Note: the PDK is modified. The flow below ran on ASAP7 with modified .lib files, in which the cells' delays, pin capacitances and power were randomly rescaled. The results are therefore not those of the original ASAP7. The other PDK files (.lef, .gds, wire RC) are unchanged.

<file path="src/rtl/fpsu_alt_pkg.sv">
// Shared types and helpers for the FPSU ALT-slot arbiter.
//   alt_entry_t : one queued operand (high half, low half, tag)
//   rr_pick     : round-robin scan returning the first and second set bits
//                 of a non-empty vector, starting at a pointer.
package fpsu_alt_pkg;
  localparam int ALT_W     = 68;
  localparam int ALT_TAGW  = 9;
  localparam int ALT_SLOTS = 2;
  localparam int RR_MAX    = 8;  // widest requester set the scan supports

  typedef struct packed {
    logic [ALT_W-1:0]    dataH;
    logic [ALT_W-1:0]    dataL;
    logic [ALT_TAGW-1:0] tag;
  } alt_entry_t;

  typedef struct packed {
    logic       v0;
    logic [2:0] i0;
    logic       v1;
    logic [2:0] i1;
  } rr_pick_t;

  // Walk ptr, ptr+1, ... (mod nreq). The two winners are always distinct
  // requesters because each index is visited once.
  function automatic rr_pick_t rr_pick(input logic [RR_MAX-1:0] ne,
                                       input logic [2:0] ptr,
                                       input int unsigned nreq);
    rr_pick_t    r;
    int unsigned idx;
    r = '0;
    for (int unsigned k = 0; k < RR_MAX; k++) begin
      if (k < nreq) begin
        idx = ({29'd0, ptr} + k) % nreq;
        if (ne[idx[2:0]]) begin
          if (!r.v0) begin
            r.v0 = 1'b1;
            r.i0 = idx[2:0];
          end else if (!r.v1) begin
            r.v1 = 1'b1;
            r.i1 = idx[2:0];
          end
        end
      end
    end
    return r;
  endfunction
endpackage

</file>
<file path="src/rtl/fpsu_alt_fifo.sv">
// Per-requester operand FIFO, DEPTH entries of alt_entry_t.
// Ports: clk, rst (async high), push/din, pop/dout (head, valid when !empty),
//        full, empty, count.
// Pointers carry one wrap bit so full and empty are distinguishable.
module fpsu_alt_fifo
  import fpsu_alt_pkg::*;
#(
  parameter int DEPTH = 2
) (
  input  logic                     clk,
  input  logic                     rst,
  input  logic                     push,
  input  alt_entry_t               din,
  input  logic                     pop,
  output alt_entry_t               dout,
  output logic                     full,
  output logic                     empty,
  output logic [$clog2(DEPTH):0]   count
);
  localparam int AW = $clog2(DEPTH);

  logic [AW:0] wp, rp;
  alt_entry_t  mem [DEPTH];
  logic        do_push, do_pop;

  // Gating on the pre-edge state makes a full FIFO refuse a push even when
  // it pops in the same cycle, and an empty FIFO ignore a pop.
  assign do_push = push & ~full;
  assign do_pop  = pop & ~empty;

  always_ff @(posedge clk or posedge rst) begin
    if (rst) begin
      wp <= '0;
      rp <= '0;
    end else begin
      if (do_push) wp <= wp + 1'b1;
      if (do_pop)  rp <= rp + 1'b1;
    end
  end

  always_ff @(posedge clk) begin
    if (do_push) mem[wp[AW-1:0]] <= din;
  end

  assign dout  = mem[rp[AW-1:0]];
  assign empty = (wp == rp);
  assign full  = (wp[AW] != rp[AW]) && (wp[AW-1:0] == rp[AW-1:0]);
  assign count = wp - rp;
endmodule

</file>
<file path="src/rtl/fpsu_alt_arb.sv">
// Round-robin arbiter feeding the two ALT slots of the dual-half FPSU.
// Ports: clk, rst (async high); req_vld/req_rdy/req_dataH/req_dataL/req_tag
//        per-requester push interface (requester i at [i*W +: W]);
//        stall from the FPSU; registered slot outputs ALT_INP, ALTDATAH0/1,
//        ALTDATAL0/1, alt_tag0/1, alt_src0/1; busy.
// W and TAGW must match the entry widths in fpsu_alt_pkg.
module fpsu_alt_arb
  import fpsu_alt_pkg::*;
#(
  parameter int NREQ  = 4,
  parameter int W     = ALT_W,
  parameter int TAGW  = ALT_TAGW,
  parameter int DEPTH = 2
) (
  input  logic                   clk,
  input  logic                   rst,
  input  logic [NREQ-1:0]        req_vld,
  output logic [NREQ-1:0]        req_rdy,
  input  logic [NREQ*W-1:0]      req_dataH,
  input  logic [NREQ*W-1:0]      req_dataL,
  input  logic [NREQ*TAGW-1:0]   req_tag,
  input  logic                   stall,
  output logic [ALT_SLOTS-1:0]   ALT_INP,
  output logic [W-1:0]           ALTDATAH0,
  output logic [W-1:0]           ALTDATAH1,
  output logic [W-1:0]           ALTDATAL0,
  output logic [W-1:0]           ALTDATAL1,
  output logic [TAGW-1:0]        alt_tag0,
  output logic [TAGW-1:0]        alt_tag1,
  output logic [2:0]             alt_src0,
  output logic [2:0]             alt_src1,
  output logic                   busy
);
  localparam int CW = $clog2(DEPTH) + 1;

  alt_entry_t                head [RR_MAX];
  logic [RR_MAX-1:0]         ne;
  logic [NREQ-1:0]           pop, full;
  logic [NREQ-1:0][CW-1:0]   cnt;
  rr_pick_t                  pk;
  logic [2:0]                rr_ptr, last, rr_nxt;

  // Unused scan positions are padded as permanently empty so the scan
  // helper can always work on the full RR_MAX-wide vector.
  for (genvar i = 0; i < RR_MAX; i++) begin : g_req
    if (i < NREQ) begin : g_fifo
      alt_entry_t din;
      logic       emp;
      assign din = '{dataH: req_dataH[i*W +: W],
                     dataL: req_dataL[i*W +: W],
                     tag:   req_tag[i*TAGW +: TAGW]};
      assign ne[i]  = ~emp;
      assign pop[i] = (pk.v0 && pk.i0 == 3'(i)) || (pk.v1 && pk.i1 == 3'(i));
      fpsu_alt_fifo #(.DEPTH(DEPTH)) u_fifo (
        .clk   (clk),
        .rst   (rst),
        .push  (req_vld[i] & ~full[i]),
        .din   (din),
        .pop   (pop[i]),
        .dout  (head[i]),
        .full  (full[i]),
        .empty (emp),
        .count (cnt[i])
      );
    end else begin : g_pad
      assign head[i] = '0;
      assign ne[i]   = 1'b0;
    end
  end

  assign req_rdy = ~full;

  // A stalled cycle grants nothing, which also freezes pops and rr_ptr.
  assign pk     = stall ? '0 : rr_pick(ne, rr_ptr, NREQ);
  assign last   = pk.v1 ? pk.i1 : pk.i0;
  assign rr_nxt = (32'(last) == NREQ - 1) ? 3'd0 : last + 3'd1;
  assign busy   = (|cnt) | (|ALT_INP);

  always_ff @(posedge clk or posedge rst) begin
    if (rst) begin
      ALT_INP   <= '0;
      ALTDATAH0 <= '0;
      ALTDATAH1 <= '0;
      ALTDATAL0 <= '0;
      ALTDATAL1 <= '0;
      alt_tag0  <= '0;
      alt_tag1  <= '0;
      alt_src0  <= '0;
      alt_src1  <= '0;
      rr_ptr    <= '0;
    end else if (!stall) begin
      ALT_INP <= {pk.v1, pk.v0};
      // Ungranted slots keep their payload; only the valid bit drops.
      if (pk.v0) begin
        ALTDATAH0 <= head[pk.i0].dataH;
        ALTDATAL0 <= head[pk.i0].dataL;
        alt_tag0  <= head[pk.i0].tag;
        alt_src0  <= pk.i0;
        rr_ptr    <= rr_nxt;
      end
      if (pk.v1) begin
        ALTDATAH1 <= head[pk.i1].dataH;
        ALTDATAL1 <= head[pk.i1].dataL;
        alt_tag1  <= head[pk.i1].tag;
        alt_src1  <= pk.i1;
      end
    end
  end
endmodule

</file>
<file path="config.mk">
export PLATFORM = asap7
export DESIGN_NAME = fpsu_alt_arb
export DESIGN_NICKNAME = d
export VERILOG_FILES = /design/src/rtl/fpsu_alt_pkg.sv /design/src/rtl/fpsu_alt_fifo.sv /design/src/rtl/fpsu_alt_arb.sv
export SDC_FILE = /design/constraint.sdc
export NUM_CORES = 2
export LEC_CHECK = 0
export ABC_CLOCK_PERIOD_IN_PS = 560
export BUFFER_PORTS_ARGS = -buffer_cell BUFx2_ASAP7_75t_R
export CELL_PAD_IN_SITES_DETAIL_PLACEMENT = 1
export CELL_PAD_IN_SITES_GLOBAL_PLACEMENT = 1
export CORE_MARGIN = 2.5
export CORE_UTILIZATION = 48
export CORNER = TC
export CTS_BUF_LIST = BUFx4_ASAP7_75t_R BUFx8_ASAP7_75t_R
export CTS_CLUSTER_DIAMETER = 8
export DETAILED_ROUTE_END_ITERATION = 10
export PLACE_DENSITY = 0.87
export RECOVER_POWER = 25
export SYNTH_ARGS = -nofsm -noshare
export SYNTH_HDL_FRONTEND = slang
export SYNTH_SLANG_ARGS = --single-unit
export TC_NLDM_LIB_FILES = /design/modified/asap7sc7p5t_AO_RVT_TT_nldm_211120.lib /design/modified/asap7sc7p5t_INVBUF_RVT_TT_nldm_220122.lib /design/modified/asap7sc7p5t_OA_RVT_TT_nldm_211120.lib /design/modified/asap7sc7p5t_SIMPLE_RVT_TT_nldm_211120.lib /design/modified/asap7sc7p5t_SEQ_RVT_TT_nldm_220123.lib
</file>
<file path="constraint.sdc">
# times in ps, capacitances in fF
create_clock -name clk -period 560 [get_ports clk]
set_clock_uncertainty 10 [all_clocks]
set_input_delay 112 -clock clk [delete_from_list [all_inputs] [get_ports clk]]
set_output_delay 112 -clock clk [all_outputs]
set_load 5 [all_outputs]
</file>
<file path="asap7_excerpts/config.mk">
# Excerpt of asap7/config.mk
# A value set with ?= is a default, which the design's own settings replace.
export DONT_USE_CELLS          = *x1p*_ASAP7* *xp*_ASAP7*
export DONT_USE_CELLS          += SDF* ICG*
export PLACE_DENSITY ?= 0.60
export MIN_ROUTING_LAYER       ?= M2
export MIN_CLK_ROUTING_LAYER   ?= M4
export MAX_ROUTING_LAYER       ?= M7
</file>
<file path="asap7_excerpts/tech.lef">
# Excerpt of asap7/lef/asap7_tech_1x_201209.lef
LAYER M2
  TYPE ROUTING ;
  DIRECTION HORIZONTAL ;
  WIDTH 0.018 ;
  PITCH 0.045 0.036 ;
END M2
LAYER M3
  TYPE ROUTING ;
  DIRECTION VERTICAL ;
  PITCH 0.036 ;
  WIDTH 0.018 ;
END M3
LAYER M4
  TYPE ROUTING ;
  DIRECTION HORIZONTAL ;
  PITCH 0.048 ;
  WIDTH 0.024 ;
END M4
LAYER M5
  TYPE ROUTING ;
  DIRECTION VERTICAL ;
  PITCH 0.048 ;
  WIDTH 0.024 ;
END M5
LAYER M6
  TYPE ROUTING ;
  DIRECTION HORIZONTAL ;
  PITCH 0.064 ;
  WIDTH 0.032 ;
END M6
LAYER M7
  TYPE ROUTING ;
  DIRECTION VERTICAL ;
  PITCH 0.064 ;
  WIDTH 0.032 ;
  TYPE ROUTING ;
  DIRECTION VERTICAL ;
END M7
# Excerpt of asap7/lef/asap7sc7p5t_28_R_1x_220121a.lef
SITE asap7sc7p5t
  CLASS CORE ;
  SIZE 0.054 BY 0.270 ;
END asap7sc7p5t
</file>
<file path="asap7_excerpts/setRC.tcl">
# Excerpt of asap7/setRC.tcl
# kohm/um and fF/um, for estimates until the routed wires are extracted.
set_layer_rc -layer M2 -resistance 4.62311E-02 -capacitance 1.84542E-01
set_layer_rc -layer M3 -resistance 3.63251E-02 -capacitance 1.53955E-01
set_layer_rc -layer M4 -resistance 2.03083E-02 -capacitance 1.89434E-01
set_layer_rc -layer M5 -resistance 1.93005E-02 -capacitance 1.71593E-01
set_layer_rc -layer M6 -resistance 1.18619E-02 -capacitance 1.76146E-01
set_layer_rc -layer M7 -resistance 1.25311E-02 -capacitance 1.47030E-01
set_wire_rc -signal -resistance 3.23151E-02 -capacitance 1.73323E-01
set_wire_rc -clock -resistance 5.13971E-02 -capacitance 1.44549E-01
</file>
<file path="asap7_excerpts/modified/cells.lib">
/* modified .lib (not the original values) */
/* An excerpt, not the whole library; the values are the modified ones that the flow read. It holds,
   for a selection of cell families, the type with the most instances after synthesis. It also
   covers part of the worst setup path after synthesis. Some of that path's arcs have their delay
   table, with only the index points near the path's slews and loads. Where several tables fit an
   arc's edges, the slowest sets its delay; tables that set no delay on this path are left out.
   Further tables are examples, with their first few index points only. All files have the units and
   conditions of the first. Other cells, attributes and tables are omitted. */
/* /design/modified/asap7sc7p5t_AO_RVT_TT_nldm_211120.lib (modified) */
library (asap7sc7p5t_AO_RVT_TT_nldm_211120) {
  delay_model : table_lookup;
  capacitive_load_unit (1,ff);
  leakage_power_unit : "1pW";
  time_unit : "1ps";
  voltage_unit : "1V";
  nom_voltage : 0.7;
  lu_table_template (delay_template_7x7_x1) {
    variable_1 : input_net_transition;
    variable_2 : total_output_net_capacitance;
  }
  power_lut_template (power_template_7x7_x1) {
    variable_1 : input_transition_time;
    variable_2 : total_output_net_capacitance;
  }
  cell (AO21x1_ASAP7_75t_R) {
    area : 0.08748;
    leakage_power () {
      value : 97.0664;
    }
    pin (Y) {
      direction : output;
      function : "(A1 * A2) + (B)";
      internal_power () {
        related_pin : "B";
        when : "(!A1 * !A2)";
        rise_power (power_template_7x7_x1) {
          index_1 ("5, 10, 20");
          index_2 ("0.72, 1.44, 2.88");
          values ( \
            "0.093997, 0.0977672, 0.100854", \
            "0.0901282, 0.0936854, 0.0968855", \
            "0.0863375, 0.0893355, 0.0933739" \
          );
        }
      }
    }
    pin (A1) {
      direction : input;
      capacitance : 0.556025;
    }
    pin (A2) {
      direction : input;
      capacitance : 0.57002;
    }
    pin (B) {
      direction : input;
      capacitance : 0.570737;
    }
  }
  cell (AOI22x1_ASAP7_75t_R) {
    area : 0.1458;
    pin (Y) {
      direction : output;
      function : "(!A1 * !B1) + (!A1 * !B2) + (!A2 * !B1) + (!A2 * !B2)";
      timing () {
        related_pin : "B2";
        timing_sense : negative_unate;
        timing_type : combinational;
        when : "(!A1 * A2 * B1)";
        cell_rise (delay_template_7x7_x1) {
          index_1 ("10, 20");
          index_2 ("0.72, 1.44, 2.88");
          values ( \
            "7.90429, 9.62921, 13.0028", \
            "9.36743, 11.1382, 14.5327" \
          );
        }
      }
    }
    pin (A1) {
      direction : input;
      capacitance : 1.07125;
    }
    pin (A2) {
      direction : input;
      capacitance : 1.20547;
    }
    pin (B1) {
      direction : input;
      capacitance : 0.977455;
    }
    pin (B2) {
      direction : input;
      capacitance : 1.12135;
    }
  }
}
/* /design/modified/asap7sc7p5t_INVBUF_RVT_TT_nldm_220122.lib (modified) */
library (asap7sc7p5t_INVBUF_RVT_TT_nldm_211120) {
  lu_table_template (delay_template_7x7_x1) {
    variable_1 : input_net_transition;
    variable_2 : total_output_net_capacitance;
  }
  cell (BUFx2_ASAP7_75t_R) {
    area : 0.0729;
    leakage_power () {
      value : 70.9415;
    }
    pin (Y) {
      direction : output;
      function : "A";
    }
    pin (A) {
      direction : input;
      capacitance : 0.406052;
    }
  }
  cell (BUFx6f_ASAP7_75t_R) {
    area : 0.1458;
    pin (Y) {
      direction : output;
      function : "A";
      timing () {
        related_pin : "A";
        timing_sense : positive_unate;
        timing_type : combinational;
        cell_fall (delay_template_7x7_x1) {
          index_1 ("10, 20");
          index_2 ("2.88, 5.76, 11.52");
          values ( \
            "13.4412, 15.1515, 18.0147", \
            "16.1579, 17.844, 20.7075" \
          );
        }
      }
    }
    pin (A) {
      direction : input;
      capacitance : 0.914181;
    }
  }
  cell (INVx1_ASAP7_75t_R) {
    area : 0.04374;
    leakage_power () {
      value : 26.091;
    }
    pin (Y) {
      direction : output;
      function : "!A";
      timing () {
        related_pin : "A";
        timing_sense : negative_unate;
        timing_type : combinational;
        cell_rise (delay_template_7x7_x1) {
          index_1 ("5, 10, 20");
          index_2 ("0.72, 1.44");
          values ( \
            "3.93708, 5.60951", \
            "4.95864, 6.62106", \
            "6.60812, 8.7031" \
          );
        }
      }
    }
    pin (A) {
      direction : input;
      capacitance : 0.477345;
    }
  }
}
/* /design/modified/asap7sc7p5t_OA_RVT_TT_nldm_211120.lib (modified) */
library (asap7sc7p5t_OA_RVT_TT_nldm_211120) {
  lu_table_template (delay_template_7x7_x1) {
    variable_1 : input_net_transition;
    variable_2 : total_output_net_capacitance;
  }
  cell (OA211x2_ASAP7_75t_R) {
    area : 0.11664;
    pin (Y) {
      direction : output;
      function : "(A1 * B * C) + (A2 * B * C)";
      timing () {
        related_pin : "B";
        timing_sense : positive_unate;
        timing_type : combinational;
        when : "(A1 * A2 * C)";
        cell_fall (delay_template_7x7_x1) {
          index_1 ("5, 10");
          index_2 ("1.44, 2.88");
          values ( \
            "24.563, 27.3694", \
            "25.7848, 28.6147" \
          );
        }
      }
    }
    pin (A1) {
      direction : input;
      capacitance : 0.356307;
    }
    pin (A2) {
      direction : input;
      capacitance : 0.377343;
    }
    pin (B) {
      direction : input;
      capacitance : 0.287483;
    }
    pin (C) {
      direction : input;
      capacitance : 0.295251;
    }
  }
  cell (OA21x2_ASAP7_75t_R) {
    area : 0.10206;
    leakage_power () {
      value : 165.374;
    }
    pin (Y) {
      direction : output;
      function : "(A1 * B) + (A2 * B)";
    }
    pin (A1) {
      direction : input;
      capacitance : 0.404919;
    }
    pin (A2) {
      direction : input;
      capacitance : 0.42697;
    }
    pin (B) {
      direction : input;
      capacitance : 0.418037;
    }
  }
}
/* /design/modified/asap7sc7p5t_SIMPLE_RVT_TT_nldm_211120.lib (modified) */
library (asap7sc7p5t_SIMPLE_RVT_TT_nldm_211120) {
  lu_table_template (delay_template_7x7_x1) {
    variable_1 : input_net_transition;
    variable_2 : total_output_net_capacitance;
  }
  power_lut_template (power_template_7x7_x1) {
    variable_1 : input_transition_time;
    variable_2 : total_output_net_capacitance;
  }
  cell (AND2x2_ASAP7_75t_R) {
    area : 0.08748;
    leakage_power () {
      value : 77.8887;
    }
    pin (Y) {
      direction : output;
      function : "(A * B)";
      timing () {
        related_pin : "A";
        timing_sense : positive_unate;
        timing_type : combinational;
        cell_rise (delay_template_7x7_x1) {
          index_1 ("5, 10");
          index_2 ("1.44, 2.88");
          values ( \
            "13.3427, 15.8031", \
            "14.1744, 16.6274" \
          );
        }
      }
    }
    pin (A) {
      direction : input;
      capacitance : 0.352828;
    }
    pin (B) {
      direction : input;
      capacitance : 0.384215;
    }
  }
  cell (MAJx2_ASAP7_75t_R) {
    area : 0.13122;
    leakage_power () {
      value : 104.22;
    }
    pin (Y) {
      direction : output;
      function : "(A * B) + (A * C) + (B * C)";
      timing () {
        related_pin : "A";
        timing_sense : positive_unate;
        timing_type : combinational;
        cell_rise (delay_template_7x7_x1) {
          index_1 ("5, 10");
          index_2 ("1.44, 2.88");
          values ( \
            "18.0994, 21.3111", \
            "19.3314, 22.5367" \
          );
        }
      }
    }
    pin (A) {
      direction : input;
      capacitance : 0.478094;
    }
    pin (B) {
      direction : input;
      capacitance : 0.902168;
    }
    pin (C) {
      direction : input;
      capacitance : 0.767208;
    }
  }
  cell (NAND2x1_ASAP7_75t_R) {
    area : 0.08748;
    leakage_power () {
      value : 60.2154;
    }
    pin (Y) {
      direction : output;
      function : "(!A) + (!B)";
      timing () {
        related_pin : "A";
        timing_sense : negative_unate;
        timing_type : combinational;
        cell_rise (delay_template_7x7_x1) {
          index_1 ("10, 20");
          index_2 ("1.44, 2.88, 5.76");
          values ( \
            "14.8509, 20.4979, 31.7386", \
            "18.3794, 24.0963, 35.3364" \
          );
        }
      }
    }
    pin (A) {
      direction : input;
      capacitance : 0.821852;
    }
    pin (B) {
      direction : input;
      capacitance : 0.821975;
    }
  }
  cell (NOR2x1_ASAP7_75t_R) {
    area : 0.08748;
    leakage_power () {
      value : 45.9552;
    }
    pin (Y) {
      direction : output;
      function : "(!A * !B)";
      timing () {
        related_pin : "A";
        timing_sense : negative_unate;
        timing_type : combinational;
        cell_rise (delay_template_7x7_x1) {
          index_1 ("5, 10");
          index_2 ("0.72, 1.44, 2.88");
          values ( \
            "7.97669, 10.388, 15.1384", \
            "9.26898, 11.6994, 16.4744" \
          );
        }
      }
      internal_power () {
        related_pin : "B";
        rise_power (power_template_7x7_x1) {
          index_1 ("5, 10, 20");
          index_2 ("0.72, 1.44, 2.88");
          values ( \
            "0.246327, 0.251155, 0.254624", \
            "0.238518, 0.245946, 0.248007", \
            "0.233156, 0.237114, 0.241512" \
          );
        }
      }
    }
    pin (A) {
      direction : input;
      capacitance : 0.961306;
    }
    pin (B) {
      direction : input;
      capacitance : 0.976493;
    }
  }
  cell (OR3x1_ASAP7_75t_R) {
    area : 0.08748;
    leakage_power () {
      value : 84.9564;
    }
    pin (Y) {
      direction : output;
      function : "(A) + (B) + (C)";
    }
    pin (A) {
      direction : input;
      capacitance : 0.431802;
    }
    pin (B) {
      direction : input;
      capacitance : 0.403735;
    }
    pin (C) {
      direction : input;
      capacitance : 0.403944;
    }
  }
  cell (OR4x1_ASAP7_75t_R) {
    area : 0.10206;
    pin (Y) {
      direction : output;
      function : "(A) + (B) + (C) + (D)";
      timing () {
        related_pin : "D";
        timing_sense : positive_unate;
        timing_type : combinational;
        cell_fall (delay_template_7x7_x1) {
          index_1 ("5, 10");
          index_2 ("1.44, 2.88");
          values ( \
            "39.5225, 45.9234", \
            "40.4905, 46.8905" \
          );
        }
      }
    }
    pin (A) {
      direction : input;
      capacitance : 0.435208;
    }
    pin (B) {
      direction : input;
      capacitance : 0.402854;
    }
    pin (C) {
      direction : input;
      capacitance : 0.399877;
    }
    pin (D) {
      direction : input;
      capacitance : 0.414079;
    }
  }
  cell (TIEHIx1_ASAP7_75t_R) {
    area : 0.04374;
    leakage_power () {
      value : 0.745308;
    }
    pin (H) {
      direction : output;
      function : "1";
    }
  }
  cell (XNOR2x2_ASAP7_75t_R) {
    area : 0.16038;
    leakage_power () {
      value : 118.269;
    }
    pin (Y) {
      direction : output;
      function : "(A * B) + (!A * !B)";
      timing () {
        related_pin : "B";
        timing_sense : negative_unate;
        timing_type : combinational;
        when : "!A";
        cell_fall (delay_template_7x7_x1) {
          index_1 ("20, 40, 80");
          index_2 ("1.44, 2.88, 5.76");
          values ( \
            "27.1491, 29.7369, 33.9534", \
            "29.9349, 32.5193, 36.7323", \
            "33.9317, 36.4974, 40.6976" \
          );
        }
      }
    }
    pin (A) {
      direction : input;
      capacitance : 0.768397;
    }
    pin (B) {
      direction : input;
      capacitance : 0.742875;
    }
  }
}
/* /design/modified/asap7sc7p5t_SEQ_RVT_TT_nldm_220123.lib (modified) */
library (asap7sc7p5t_SEQ_RVT_TT_nldm_220123) {
  lu_table_template (delay_template_7x7) {
    variable_1 : input_net_transition;
    variable_2 : total_output_net_capacitance;
  }
  power_lut_template (passive_power_template_7x1) {
    variable_1 : input_transition_time;
  }
  cell (DFFASRHQNx1_ASAP7_75t_R) {
    area : 0.37908;
    pin (QN) {
      direction : output;
      function : "IQN";
      timing () {
        related_pin : "CLK";
        timing_sense : non_unate;
        timing_type : rising_edge;
        cell_rise (delay_template_7x7) {
          index_1 ("5, 10");
          index_2 ("1.44, 2.88");
          values ( \
            "40.0955, 46.1511", \
            "41.3189, 47.3786" \
          );
        }
      }
    }
    pin (CLK) {
      direction : input;
      capacitance : 0.384206;
    }
    pin (D) {
      direction : input;
      capacitance : 0.466194;
    }
    pin (RESETN) {
      direction : input;
      capacitance : 0.614026;
    }
    pin (SETN) {
      direction : input;
      capacitance : 0.895944;
    }
    ff (IQN,IQNN) {
      clear : "!SETN";
      clocked_on : "CLK";
      next_state : "!D";
      preset : "!RESETN";
    }
  }
  cell (DFFHQNx1_ASAP7_75t_R) {
    area : 0.2916;
    leakage_power () {
      value : 186.087;
    }
    pin (QN) {
      direction : output;
      function : "IQN";
    }
    pin (CLK) {
      direction : input;
      capacitance : 0.394031;
      internal_power () {
        when : "(!D * !QN)";
        fall_power (passive_power_template_7x1) {
          index_1 ("5, 10, 20");
          values ( \
            "0.912401, 0.906944, 0.897565" \
          );
        }
      }
    }
    pin (D) {
      direction : input;
      capacitance : 0.463822;
    }
    ff (IQN,IQNN) {
      clocked_on : "CLK";
      next_state : "!D";
    }
  }
}
</file>
The following results are with the modified .lib, not the original.
; Use of the excerpt's cells after synthesis
[synth_cells_by_type]
columns = cell_type, n, total_area_um2
row1 = AO21x1, 1943, 169.974
row2 = NOR2x1, 1241, 108.563
row3 = DFFHQNx1, 1160, 338.256
row4 = BUFx2, 682, 49.718
row5 = AND2x2, 595, 52.051
row6 = INVx1, 454, 19.858
row7 = OA21x2, 333, 33.986
row8 = DFFASRHQNx1, 314, 119.031
row9 = OA211x2, 223, 26.011
row10 = OR3x1, 189, 16.534
row11 = AOI22x1, 185, 26.973
row12 = NAND2x1, 94, 8.223
row13 = OR4x1, 38, 3.878
row14 = XNOR2x2, 19, 3.047
row15 = BUFx6f, 3, 0.437
row16 = MAJx2, 2, 0.262
row17 = TIEHIx1, 1, 0.044
row18 = types not in the excerpt (17), 577, 74.271
row19 = total, 8053, 1051.116

; Cell delays on the worst setup path before layout
; No wires, ideal clock.
[synth_launch]
kind = register -> register
launch_clk_at_ps = 0.0
[synth_arcs]
columns = cell_type, arc, edge_in_out, in_slew_ps, load_cap_fF, cell_delay_ps, t_out_ps
row1 = DFFASRHQNx1, CLK to QN, rise to rise, 0.0, 2.80, 44.6, 44.6
row2 = XNOR2x2, B to Y, rise to fall, 27.4, 3.45, 31.6, 76.2
row3 = NAND2x1, A to Y, fall to rise, 13.3, 4.04, 26.2, 102.4
row4 = XNOR2x2, A to Y, rise to fall, 41.5, 0.57, 29.3, 131.7
row5 = AO21x1, A2 to Y, fall to fall, 6.5, 0.82, 11.7, 143.3
row6 = OR4x1, D to Y, fall to fall, 6.2, 2.43, 44.2, 187.5
row7 = BUFx3, A to Y, fall to fall, 25.0, 5.57, 22.3, 209.8
row8 = BUFx6f, A to Y, fall to fall, 13.2, 4.04, 15.0, 224.8
row9 = OR3x1, B to Y, fall to fall, 7.1, 0.28, 25.0, 249.8
row10 = OA211x2, B to Y, fall to fall, 8.7, 1.12, 24.9, 274.6
row11 = AOI22x1, B2 to Y, fall to rise, 10.1, 0.47, 7.3, 281.9
[synth_capture]
arrival_ps = 281.9
t_required_ps = 535.4
setup_slack_ps = 253.5

The following results are with the modified .lib, not the original.
==> flow_summary_export.csv <==
group,metric,value,unit
outcome,status,"complete, but fails checks",
outcome,violations,"capacitance limit, slew limit",
worst_hold_path,hp-class,"flop to flop",
setup_path,crit_arrival,534,ps
routing,drt_iter0_markers,1968,
clocking,htree_levels,4,
routing,first_pass_iters,4,
global_routing,first_global_vias,74720,
layout,diodes,0,
timing,finalHoldViolCount,0,
clocking,cts_sinks,1474,
timing,finalCriticalPeriod,480.5,ps
routing,drt-total-wl,34.82,mm
floorplanning,die_x,51.80,um
setup_path,crit_fanout,36,
logic_synthesis,yosys.cell_count.top_type,"AO21x1",
setup_path,crit_required,613,ps
routing,ant_nets,0,
placement,io_buffers,887,
clocking,cts_tree,"done",
clocking,clock_latency,84,ps
logic_synthesis,synth_cell_type_count,34,
global_routing,grt_max_degree,109,
logic_synthesis,synth_top_cell_area_share,32.18,%
routing,viasPerCell,8.523,
global_routing,grt_use_total,14.95,%
floorplanning,ios,890,
timing,fmax,2.081,GHz
logic_synthesis,yosys-top-cells-count,"AO21x1 (1943), NOR2x1 (1241), DFFHQNx1 (1160)",
clocking,root_buffer,"BUFx8",
clocking,clk_path_buf_depth,3,
timing,report.final.slew_viol_count,136,
logic_synthesis,yosysTopAreaCell,"DFFHQNx1",
routing,vias,81550,
logic_synthesis,ys_seq_area_share,43.50,%
logic_synthesis,ys_ff_latch,1474,
setup_path,worst_setup_path_start_kind,"flop",
floorplanning,start_util,48.46,%
timing,period_share,85.80,%
logic_synthesis,synthFlopType,"DFFHQNx1",
floorplanning,dieHeight,51.80,um
global_routing,grt_pass1_wl,48.72,mm
clocking,cts_resized,0,
setup_path,r2r_slack,80,ps
timing,setup_viol_count_final,0,
logic_synthesis,ys_top_cells_by_area,"DFFHQNx1 (32%), AO21x1 (16%), DFFASRHQNx1 (11%), NOR2x1 (10%), AND2x2 (5.0%)",
timing,tns,0,ps
floorplanning,row_count,172,
routing,drc_errors,0,
placement,place_congestion,0.6052,
layout,syn_to_final_growth,10.82,%
global_routing,grt-ovfl-total,0,
flow_run,maxCapViolations,2,
logic_synthesis,yosysWarnings,1,
clocking,clk_pin_slew,10,ps
logic_synthesis,syn_area,1051,um2
floorplanning,die_area,2683,um2
routing,wl_per_cell,3.639,um
timing,slew-limit-headroom,-21.34,%
logic_synthesis,syn_area_per_cell,0.1305,um2
layout,nets,9551,
logic_synthesis,netlist_instances,8053,
logic_synthesis,synthArstFlopShare,21.30,%
timing,tightest_slew,388.3,ps
setup_path,worstSetupPathType,"flop to flop",
clocking,cts_setup_buffers,0,
timing,rsz0062_at_grt,"false",
placement,dpl.hpwl,24.57,mm
layout,drive_gt1_share,33.41,%
clocking,cts_hold_buf,0,
floorplanning,core,2169,um2
clocking,cts_buffers,203,
setup_path,critPathCaptureType,"flop",
[stage by stage]
stage / hold slack, ps / utilization, % / instance area [um2] / instances / setup WS, ps
after floorplan: 25.77 / - / 1065 / 8367 / 26.96
after global placement: 27.37 / 51.29 / 1113 / 9190 / 135.2
after detailed placement: 27.24 / 51.29 / 1113 / 9190 / 124.1
after CTS: 17.38 / 53.75 / 1166 / 9568 / 120.9
after global routing: 20.64 / 53.70 / 1165 / 9568 / 80.01
final: 27.54 / 53.70 / 1165 / 9568 / 79.54
[worst paths after layout]
| path | startpoint | to | depth (start not counted) |
|---|---|---|---|
| max in group asynchronous | rst | ALTDATAH1[26]$_DFFE_PP0P_ | 3 |
| hold / removal | ALTDATAL0[34]$_DFFE_PP0P_ | ALTDATAL0[34]$_DFFE_PP0P_ | 1 |
| setup / recovery | rr_ptr[1]$_DFFE_PP0P_ | ALTDATAH1[54]$_DFFE_PP0P_ | 9 |
| min in group asynchronous | rst | ALTDATAL1[51]$_DFFE_PP0P_ | 2 |
| setup reg to reg | rr_ptr[1]$_DFFE_PP0P_ | ALTDATAH1[54]$_DFFE_PP0P_ | 9 |
| hold reg to reg | ALTDATAL0[34]$_DFFE_PP0P_ | ALTDATAL0[34]$_DFFE_PP0P_ | 1 |
[layout make-up]
class	instances	area [um2]
fill	14680	1004
multi-input combinational	5430	523.1
sequential	1474	457.3
timing repair buffer	1085	84.87
clock buffer	300	45.56
inverter	454	19.97
tie	316	13.82
tap	431	12.57
clock inverter	78	7.655
[kinds of logic (layout without fill, tap and decap cells)]
kind of cell	after synthesis	after routing	synth area share (%)
buffers and inverters	1147	1917	6.727
other	2	316	0.008323
DFF	1474	1474	43.50
AOI/OAI and AO/OA	3038	3038	29.57
xor gates and xnor gates	30	30	0.4577
adders and majority gates	2	2	0.02497
and+or+nand+nor	2360	2360	19.70
[layer usage]
metal  global-route usage (%)  up-vias  routed length (um)
M1                          -    28680                   -
M2                      31.74    44960               11090
M3                      29.90     6756               16250
M4                      6.602     1133                5465
M5                      4.967       19                1969
M6                          0        2                  38
M7                   0.004116        -                   0
[flip-flops by register name, summed over array words and instances (netlist names)]
| name | flops |
|---|---|
| g_req.g_fifo.u_fifo.mem | 1160 |
| ALTDATAH0 | 68 |
| ALTDATAH1 | 68 |
| ALTDATAL0 | 68 |
| ALTDATAL1 | 68 |
| alt_tag0 | 9 |
| alt_tag1 | 9 |
| g_req.g_fifo.u_fifo.rp | 8 |
| g_req.g_fifo.u_fifo.wp | 8 |
| ALT_INP | 2 |
| alt_src0 | 2 |
| alt_src1 | 2 |
| rr_ptr | 2 |
[cell usage in the layout (no fill, tap or decap), types with 57 or more instances in the layout]
cell type and count:
OA31x2 75, NAND2x1 94, BUFx6f 57, TIEHIx1 314
OR2x2 181, DFFHQNx1 1160, INVx1 454, OA21x2 333
OR3x1 189, AO21x1 1941, BUFx8 205, BUFx3 111
OA22x2 145, NOR2x1 1241, DFFASRHQNx1 314, AOI21x1 113
BUFx2 917, AOI22x1 185, OA211x2 223, AND2x2 595
BUFx4 95
[worst max-delay path: stages (launching register included)]
cell and delay, ps:
DFFASRHQNx1 86, INVx1 34, AND2x2 23, AO32x1 19, OA21x2 18, OR4x1 72, OR2x2 75, BUFx6f 32
OA22x2 38, AOI22x1 8
Power is left out: the tool's default activity adds up to more than one toggle a clock period on the data nets, which glitch-free logic cannot reach.
